### config.mk
export PLATFORM = asap7
export DESIGN_NAME = multibyte_add_seq
export DESIGN_NICKNAME = d
export VERILOG_FILES = /design/src/rtl/multibyte_add_seq.sv
export SDC_FILE = /design/constraint.sdc
export NUM_CORES = 1
export LEC_CHECK = 0
export BUFFER_PORTS_ARGS = -buffer_cell BUFx2_ASAP7_75t_R
export CORE_MARGIN = 1
export CORE_UTILIZATION = 40
export CORNER = WC
export CTS_BUF_LIST = BUFx8_ASAP7_75t_R BUFx16f_ASAP7_75t_R
export DETAILED_ROUTE_END_ITERATION = 10
export GPL_TIMING_DRIVEN = 1
export SYNTH_ARGS = -nofsm -noshare
export SYNTH_HDL_FRONTEND = slang
export SYNTH_SLANG_ARGS = --single-unit
export TNS_END_PERCENT = 20
### constraint.sdc
# times in ps, capacitances in fF
create_clock -name clk -period 810 [get_ports clk]
set_input_delay 202.5 -clock clk [delete_from_list [all_inputs] [get_ports clk]]
set_output_delay 202.5 -clock clk [all_outputs]
set_load 1 [all_outputs]
### src/rtl/multibyte_add_seq.sv
// Byte-serial multi-precision adder/subtractor: one 8-bit column per cycle, LSB first,
// carry chained through a register, result returned over a valid/ready handshake.
module multibyte_add_seq #(
  parameter int unsigned NBYTES = 4
) (
  input  logic                clk,
  input  logic                reset,
  input  logic                start_valid,
  output logic                start_ready,
  input  logic                sub,
  input  logic [8*NBYTES-1:0] a,
  input  logic [8*NBYTES-1:0] b,
  input  logic                cin,
  output logic                res_valid,
  input  logic                res_ready,
  output logic [8*NBYTES-1:0] y,
  output logic                cout,
  output logic                overflow,
  output logic                zero
);

  localparam int unsigned IDX_W = (NBYTES > 1) ? $clog2(NBYTES) : 1;
  localparam logic [IDX_W-1:0] LAST_IDX = IDX_W'(NBYTES - 1);

  typedef enum logic [1:0] {IDLE, RUN, DONE} state_e;

  state_e                    state_q, state_d;
  logic [IDX_W-1:0]          idx_q, idx_d;
  logic                      carry_q, carry_d;
  logic [NBYTES-1:0][7:0]    a_q, a_d;
  logic [NBYTES-1:0][7:0]    b_q, b_d;
  logic [NBYTES-1:0][7:0]    y_q, y_d;
  logic                      cout_q, cout_d;
  logic                      overflow_q, overflow_d;
  logic                      zero_q, zero_d;
  logic                      start_ready_q, start_ready_d;
  logic                      res_valid_q, res_valid_d;

  logic [7:0]                a_byte, b_byte;
  logic [8:0]                sum;
  logic                      carry_msb;

  // Current column through the 8-bit adder slice
  always_comb begin
    a_byte    = a_q[idx_q];
    b_byte    = b_q[idx_q];
    sum       = 9'(a_byte) + 9'(b_byte) + 9'(carry_q);
    carry_msb = a_byte[7] ^ b_byte[7] ^ sum[7];
  end

  always_comb begin
    state_d     = state_q;
    idx_d       = idx_q;
    carry_d     = carry_q;
    a_d         = a_q;
    b_d         = b_q;
    y_d         = y_q;
    cout_d      = cout_q;
    overflow_d  = overflow_q;
    zero_d      = zero_q;

    unique case (state_q)
      IDLE: begin
        if (start_valid && start_ready_q) begin
          // Subtraction runs as a + ~b + ~cin on the same carry chain
          a_d        = a;
          b_d        = sub ? ~b : b;
          carry_d    = cin ^ sub;
          y_d        = '0;
          cout_d     = 1'b0;
          overflow_d = 1'b0;
          zero_d     = 1'b0;
          idx_d      = '0;
          state_d    = RUN;
        end
      end
      RUN: begin
        y_d[idx_q] = sum[7:0];
        carry_d    = sum[8];
        if (idx_q == LAST_IDX) begin
          cout_d     = sum[8];
          overflow_d = sum[8] ^ carry_msb;
          zero_d     = (y_d == '0);
          state_d    = DONE;
        end else begin
          idx_d = idx_q + IDX_W'(1);
        end
      end
      DONE: begin
        if (res_ready) state_d = IDLE;
      end
      default: state_d = IDLE;
    endcase

    start_ready_d = (state_d == IDLE);
    res_valid_d   = (state_d == DONE);
  end

  always_ff @(posedge clk or posedge reset) begin
    if (reset) begin
      state_q       <= IDLE;
      idx_q         <= '0;
      carry_q       <= 1'b0;
      a_q           <= '0;
      b_q           <= '0;
      y_q           <= '0;
      cout_q        <= 1'b0;
      overflow_q    <= 1'b0;
      zero_q        <= 1'b0;
      start_ready_q <= 1'b1;
      res_valid_q   <= 1'b0;
    end else begin
      state_q       <= state_d;
      idx_q         <= idx_d;
      carry_q       <= carry_d;
      a_q           <= a_d;
      b_q           <= b_d;
      y_q           <= y_d;
      cout_q        <= cout_d;
      overflow_q    <= overflow_d;
      zero_q        <= zero_d;
      start_ready_q <= start_ready_d;
      res_valid_q   <= res_valid_d;
    end
  end

  assign start_ready = start_ready_q;
  assign res_valid   = res_valid_q;
  assign y           = y_q;
  assign cout        = cout_q;
  assign overflow    = overflow_q;
  assign zero        = zero_q;

endmodule

======== After elaboration in Yosys (flattened, before gate mapping) ========
Cells that the tools add are included.
word-level totals
  output and inout bits ................... 37
  input port bits ......................... 70
  bits in registers ....................... 106
  logic and storage cells ................. 73
cells by class
  $lt $le $gt $ge ......................... 2
  bitwise gates (word level) .............. 5
  $add $sub $neg .......................... 3
  equality and inequality tests ........... 7
  reduce and logical (&&, ||, !) cells .... 10
  multiplexer cells ....................... 26
operators by type and width
  operator             count
  $mux 32              2
  $pmux 32 s2          1
  $bmux 8 s2           2
  $bwmux 32            1
  $logic_not 32->1     1
  $not 32->32          1
  $mux 8               3
  $demux 8 s2          1
  $mux 2               5
  $add 8x8->9          1
  $add 9x1->9          1
  $pmux 1 s2           4
  $eq 2x2->1 const B   3
  $ne 2x2->1 const B   3
  $pmux 2 s3           1
  $reduce_and 3->1     2
  $mux 1               5
  $logic_not 2->1      2
  $pmux 2 s2           1
  $reduce_and 2->1     2
  $xor 1x1->1          4
  $lt 2x3->1 const B   1
  $add 2x1->2 const B  1
  $eq 2x1->1 const B   1
  other kinds (3)      4

======== Logic depth before layout (Yosys ltp) ========
Gate-level depths: netlist (run 1).
  word-level depth ........................ 8
  mapped depth ............................ 18
  depth with buffers taken out ............ 13

======== Worst setup path before layout (run 1) ========
No wires, ideal clock.
  path kind ............................... reg2reg
  from .................................... reg idx_q[0]
  to ...................................... reg zero_q, in the netlist zero
  slack ................................... -88.4 ps
  arrival time ............................ 864.5 ps
  clock period less this slack ............ 898.4 ps
  cell stages (with the launch flop) ...... 18
  data required time ...................... 776.2 ps
  path through ............................ DFFASRHQNx1 BUFx12f BUFx2 BUFx2 BUFx2 NAND2x1 OA211x2 AO21x1 FAx1 INVx1 FAx1 BUFx2 AO32x1 AND3x1 AND5x1 AND5x1 AND5x1 AO21x2
on the way
  word-level cells in the longest chain between the ends .. 8
  elaborated cells between the ends (all ways) .. 18
  classes of those cells .................. add/sub: 2; order compare: 2; eq/ne: 2; mux: 9; reduce/logical: 3
RTL lines
  what                                                  RTL line  text
  start: declaration                                    28        logic [IDX_W-1:0] idx_q, idx_d;
  start signal: assignment                              114       idx_q <= idx_d;
  $bmux 8 s2 (tied with other cells)                    45        a_byte = a_q[idx_q];
  $mux 8 (not written as such) (tied with other cells)  45
  $add 8x8->9 or $mux 8 (tied branches)                 47, 78
  $add 9x1->9 or $demux 8 s2 (tied branches)            47, 78
  $bwmux 32                                             78        y_d[idx_q] = sum[7:0];
  $logic_not 32->1                                      83        zero_d = (y_d == '0);
  $mux 1                                                80        if (idx_q == LAST_IDX) begin
  $pmux 1 s2                                            62        unique case (state_q)
  end signal: assignment                                121       zero_q <= zero_d;
  end: declaration                                      35        logic zero_q, zero_d;
Parallel ways exist; a longest one is shown, timed or not. The select of a mux whose other input is x is not followed.
A chain may end at the register's enable or synchronous reset.

======== Worst setup path after layout (run 1) ========
Same ends and word-level chain as after synthesis.

==> out/results.ini, run 1 <==
[drt]
wire_per_inst_microns = 2.172
vias = 6291
initialDrtViolationCount = 97
drc = 0
ant_nets = 0
dr.pass1.iters = 4
wirelength_mm = 2.003
routed_via_density = 6.823

[yosys]
yosys.area.top_type = DFFASRHQNx1
ys_ff_latch = 105
syn_area_per_cell_sq_um = 0.1510
ys_top_cells_by_count = DFFASRHQNx1, NAND2x1, OA21x2
ys_seq_area_share_pct = 43.13
syn_inst = 611
synthFlopType = DFFASRHQNx1
synth_cell_types = 42
synth_area_sq_um = 92.29
yosysMostFrequentCell = DFFASRHQNx1
ys_top_cells_by_area = DFFASRHQNx1, NAND2x1, OA21x2, XOR2x2, OAI22x1
async_reset_ff_share_pct = 100.0
synth.top_cell.area_share_pct = 43.13
ys_warn_count = 1

[place]
hpwlAfterDp_mm = 1.521
gp_congestion = 0.5599
place_area_sq_um = 105.6
io_buffers = 106

[finish]
post-route-util_pct = 48.01
synthToLayoutAreaGrowth_pct = 16.81
design_area_sq_um = 107.8
drive_gt1_share_pct = 40.39
antenna_cells = 0
nets = 879

[worst_setup_path]
reg2reg_slack_ps = 19
worstRegToRegCells = 14
crit_required_ps = 860
path_max_fanout = 28
worst_setup_path_end_kind = flip-flop
rr_startpoint = idx_q[0]
cp.arrival_ps = 841
r2r_end = zero
worstSetupPathType = flip-flop to flip-flop
setup.worst_path.start_class = flip-flop

[grt]
track_usage_pct = 8.178
grt_use_m3_pct = 15.87
top_usage_layer = M2
grtUsagem4_pct = 2.295
grt_pass1_vias = 5923
gr-total-overflow = 0
gr-usage-m2_pct = 19.87
grt_first_pass_wirelength_mm = 3.135
grt_max_degree = 78

[worst_hold_path]
hold_depth = 1
holdPathEnd = y[4]
hold_class = flip-flop to flip-flop
min_from = y[4]

[clock_network]
ctsHoldBuffers = 0
cts-root-buf = BUFx8
clk_transition_reported_paths_ps = 29
clk_path_buf_depth = 2
numCtsBuffers = 9
clk_latency_ps = 80
cts.sinks = 105
postCtsResizedCells = 0
tritoncts = built
cts_setup_buffers = 0
cts-htree-levels = 3

[die]
die_w_microns = 17.19
dieArea_sq_um = 295.5
rows = 55
ios = 107
coreArea_sq_um = 224.5
die_y_microns = 17.19
start_util_pct = 41.10

[timing]
finalClockSkew_ps = 6.172
tightest_slew_ps = 251.7
hold_violations = 0
rsz0062_at_grt = no
fin_crit_sh_pct = 97.65
hold_ws_ps = 83.96
fmax_mhz = 1264
min_period_ps = 791.0
slew_violations = 0
setup-violations-final = 0
slew-limit-headroom_pct = 21.33

[run_status]
status = finished, final reports clean

[flow_run]
maxCapViolations = 0

==> layer usage <==
| metal | vias to the layer above | routed length, microns | share of wire [%] |
|---|---|---|---|
| M6 | 0 | 0 | 0 |
| M4 | 66 | 148 | 7.4 |
| M1 | 2348 | - | - |
| M2 | 3557 | 824 | 41 |
| M5 | 0 | 60 | 3.0 |
| M3 | 320 | 969 | 48 |
| M7 | - | 0 | 0 |
==> critical path: stages (launching register included) <==
cell and delay [ps]:
DFFASRHQNx1 95, BUFx6f 54, NAND2x1 18, OA211x2 55
AO21x1 43, FAx1 54, INVx1 36, FAx1 56
BUFx2 49, AO32x1 40, AND3x1 39, AND5x1 61
AND5x1 64, AND5x1 62, AO21x2 32
==> final cells by class <==
type | instances | area, sq um
repair buffers | 121 | 9.069
clock buffers | 9 | 1.575
fillers | 1171 | 116.7
multi-input cells | 401 | 46.00
tie cells | 105 | 4.593
flip-flops and latches | 105 | 39.80
well taps | 110 | 3.208
inverters | 64 | 2.887
clock inverters | 7 | 0.6707
==> kinds of logic (layout without fill, tap and decap cells) <==
logic type               Yosys count  in the layout  share of synthesized area (%)
flip-flops                       105            105                          43.13
adder cells (fa/ha/maj)            6              6                          1.011
other                              1            105                        0.04739
XOR/XNOR                          46             46                          8.009
AO/OA/AOI/OAI                    191            191                          25.61
buffers and inverters            104            201                          6.983
AND/OR/NAND/NOR                  158            158                          15.21
==> worst max path at each step <==
stage | endpoint | depth (start not counted) | startpoint | slack (ps)
2_1_floorplan | zero | 17 | idx_q[0] | -29
3_3_place_gp | zero | 14 | idx_q[0] | 38
3_5_place_dp | zero | 14 | idx_q[0] | 31
4_1_cts | zero | 14 | idx_q[0] | 25
5_1_grt | zero | 14 | idx_q[0] | 2
6_report | zero | 14 | idx_q[0] | 19
==> flip-flops by register name, summed over array words and instances (netlist names) <==
signal and count:
carry_q 1, zero 1, res_valid 1, idx_q 2
cout 1, start_ready 1, b_q 32, y 32
state_q 1, overflow 1, a_q 32
==> metrics by stage <==
| step | setup WS, ps | TNS, ps | cells |
|---|---|---|---|
| after floorplan | -29.08 | -29.08 | 715 |
| after global placement | 37.80 | 0 | 906 |
| after detailed placement | 31.27 | 0 | 906 |
| after CTS | 24.64 | 0 | 922 |
| after global routing | 1.759 | 0 | 922 |
| final | 19.00 | 0 | 922 |
==> placed cells by master (no fill, tap or decap), drive strengths merged <==
cell type	count
MAJ	4
AND2	21
AOI211	4
AO33	1
AOI22	1
AOI21	1
AO21	17
XNOR2	10
OR4	4
NOR2	12
XOR2	36
INV	70
AO32	5
BUF	130
NAND2	94
AND3	10
AO31	1
OR5	1
OA211	25
OAI21	11
OA21	70
OA31	1
OAI22	36
AND4	3
TIEHI	105
CKINVDC	1
OA22	3
AO221	2
FA	2
AO22	3
DFFASRHQN	105
AND5	3
OA222	1
OR2	9
OR3	1
AO211	9
Power of run 1 is left out: the tool's default activity adds up to more than one toggle a clock period on the data nets, which glitch-free logic cannot reach.
==> inputs of run 2 (changes only) <==
Settings changed: ABC_AREA from default to 1.
==> out/results.ini, run 2 <==
[drt]
m3_wirelength_microns = 983  ; +1.4%
dr.pass1.iters = 4  ; unchanged
wirelength_mm = 2.015  ; +0.60%
wl_m4_microns = 141  ; -4.7%
wl_m2_microns = 818  ; -0.73%
vias = 6705  ; +6.6%
initialDrtViolationCount = 144  ; +48%
drc = 0  ; unchanged
routed_via_density = 6.422  ; -5.9%
ant_nets = 0  ; unchanged
wire_per_inst_microns = 1.930  ; -11%

[worst_setup_path]
r2r_end = zero
setup.worst_path.start_class = flip-flop
cp.arrival_ps = 821  ; -20 ps
worstRegToRegCells = 18  ; +4
cp_cell_sequence = BUFx2 > INVx5 > NOR2x2 > AO221x1 > FAx1 > INVx1 > FAx1 > BUFx3 > NOR2x1 > AO21x1 > OR4x1 > NOR3x1 > OAI21x1 > NOR2x1 > NAND2x1 > NOR2x1 > NAND2x1 > OAI21x1
reg2reg_slack_ps = 41  ; +22 ps
path_max_fanout = 5  ; -82%
crit_required_ps = 862  ; +2 ps
worstSetupPathType = flip-flop to flip-flop
startpoint = idx_q[1]
worst_path_max_delay_cell = DFFASRHQNx1
crit_path_end = zero
worst_setup_path_end_kind = flip-flop
worst_path_most_repeated_cell = NOR2x1
rr_startpoint = idx_q[1]
slowest_delay_ps = 121  ; +26 ps

[clock_network]
clk_latency_ps = 83  ; +3 ps
numCtsBuffers = 9  ; unchanged
clk_path_buf_depth = 2  ; unchanged
cts.sinks = 105  ; unchanged
tritoncts = built
cts_setup_buffers = 1  ; +1
ctsHoldBuffers = 0  ; unchanged
clk_transition_reported_paths_ps = 30  ; +2 ps
cts-root-buf = BUFx8
cts-htree-levels = 3  ; unchanged
postCtsResizedCells = 0  ; unchanged

[run_status]
status = finished, final reports clean

[flow_run]
maxCapViolations = 0  ; unchanged

[timing]
min_period_ps = 769.0  ; -22.00 ps
hold_ws_ps = 82.77  ; -1.186 ps
rsz0062_at_grt = no
setup-violations-final = 0  ; unchanged
fin_setup_tns_ps = 0  ; unchanged
fmax_mhz = 1300  ; +2.9%
finalClockSkew_ps = 7.176  ; +1.003 ps
slew-limit-headroom_pct = 25.12  ; +3.8 points
fin_crit_sh_pct = 94.94  ; -2.7 points
tightest_slew_ps = 239.6  ; -12.13 ps
hold_violations = 0  ; unchanged
slew_violations = 0  ; unchanged

[finish]
post-route-util_pct = 46.62  ; -1.4 points
mostFrequentLayoutCell = NOR2x1
antenna_cells = 0  ; unchanged
synthToLayoutAreaGrowth_pct = 14.79
multi_input_area_sq_um = 50.84  ; +11%
final-seq-area_sq_um = 39.80  ; unchanged
mostFrequentLayoutCells = NOR2x1, BUFx2, DFFASRHQNx1, TIEHIx1, AO21x1
fill_cells = 1378  ; +18%
nets = 995  ; +13%
drive_gt1_share_pct = 25.65  ; -15 points

[yosys]
ys_warn_count = 1  ; unchanged
yosysMostFrequentCell = NOR2x1
synth.top_cell.area_share_pct = 39.69  ; -3.4 points
synthFlopType = DFFASRHQNx1
ys_ff_latch = 105  ; unchanged
syn_inst = 736  ; +20%
yosys.area.top_type = DFFASRHQNx1
synth_area_sq_um = 100.3  ; +8.7%
synth_cell_types = 37  ; -12%
ys_seq_area_share_pct = 39.69  ; -3.4 points
syn_area_per_cell_sq_um = 0.1363  ; -9.8%
ys_top_cells_by_area = DFFASRHQNx1, NOR2x1, AO21x1, XOR2x2, OAI21x1
ys_top_cells_by_count = NOR2x1, DFFASRHQNx1, AO21x1
async_reset_ff_share_pct = 100.0  ; unchanged

[grt]
gr-total-overflow = 0  ; unchanged
grt_max_degree = 57  ; -27%
grt_first_pass_wirelength_mm = 3.171  ; +1.1%
grt_pass1_vias = 6171  ; +4.2%
track_usage_pct = 7.736  ; -0.44 points

[worst_hold_path]
hold_class = flip-flop to flip-flop
hold_depth = 1  ; unchanged

[place]
gp_congestion = 0.5789  ; +3.4%
hpwlAfterDp_mm = 1.557  ; +2.4%
io_buffers = 106  ; unchanged

[die]
rows = 58  ; +5.5%
coreArea_sq_um = 246.9  ; +10%
die_w_microns = 17.83  ; +3.7%
dieArea_sq_um = 318.0  ; +7.6%
ios = 107  ; unchanged
start_util_pct = 40.61  ; -0.49 points
die_y_microns = 17.83  ; +3.7%

run 2: cell types whose count changed in the layout (fill, tap and decap cells not counted), moves of 9 or more:
| cell | previous run | this run |
|---|---|---|
| AO32x1 | 5 | 21 |
| OAI22x1 | 36 | 12 |
| OAI21x1 | 11 | 36 |
| AND2x2 | 21 | 11 |
| NOR2x1 | 12 | 164 |
| NAND2x1 | 94 | 37 |
| AOI21x1 | 1 | 29 |
| AO211x2 | 9 | 0 |
| OA21x2 | 70 | 2 |
| AO21x1 | 16 | 82 |
| OA211x2 | 25 | 0 |
| INVx1 | 64 | 74 |
| BUFx2 | 116 | 128 |
run 2: layout make-up:
type / count / share of cell area (%)
clock buffer: 9 / 1.368
clock inverter: 7 / 0.7473
inverter: 83 / 3.445
multi-input combinational: 484 / 44.17
sequential: 105 / 34.58
tap: 116 / 2.939
tie: 105 / 3.990
timing repair buffer: 135 / 8.765
run 2: how the worst min path moves through the flow:
stage | endpoint | slack (ps) | start
2_1_floorplan | y[7] | 80 | y[7]
3_3_place_gp | y[6] | 84 | y[6]
3_5_place_dp | carry_q | 84 | carry_q
4_1_cts | y[6] | 84 | y[6]
5_1_grt | y[5] | 87 | y[5]
6_report | y[6] | 83 | y[6]
run 2: layer usage:
layer	track usage (%)	vias to the layer above	part of all wire, %
M7	0	-	0
M6	0	0	0
M5	2.605	0	3.5
M4	1.875	67	7.0
M3	15.27	322	49
M2	18.28	3710	41
M1	-	2606	-
run 2: kinds of logic after synthesis:
logic type,after synthesis,synth area share (%)
buffers and inverters,146,9.625
AO/OA/AOI/OAI,192,20.54
XOR/XNOR,45,7.197
other,1,0.04362
flip-flops,105,39.69
adder cells (fa/ha/maj),2,0.4071
AND/OR/NAND/NOR,245,22.49
run 2: critical path, delay by kind of cell, from the launching register on:
kind	cells	cell delay, ps
fa+ha+maj	2	124
compound gates	4	130
buf+inv	4	165
simple gates	8	196
flops	1	121
run 2: stage by stage:
stage	std cells	instance area, sq um	setup slack [ps]
after global routing	1044	115.1	4.910
after global placement	1027	112.6	-14.93
after detailed placement	1027	112.6	-28.29
after floorplan	840	105.0	-49.89
final	1044	115.1	41.00
after CTS	1044	115.1	42.00
Power of run 2 is left out for the same reason.
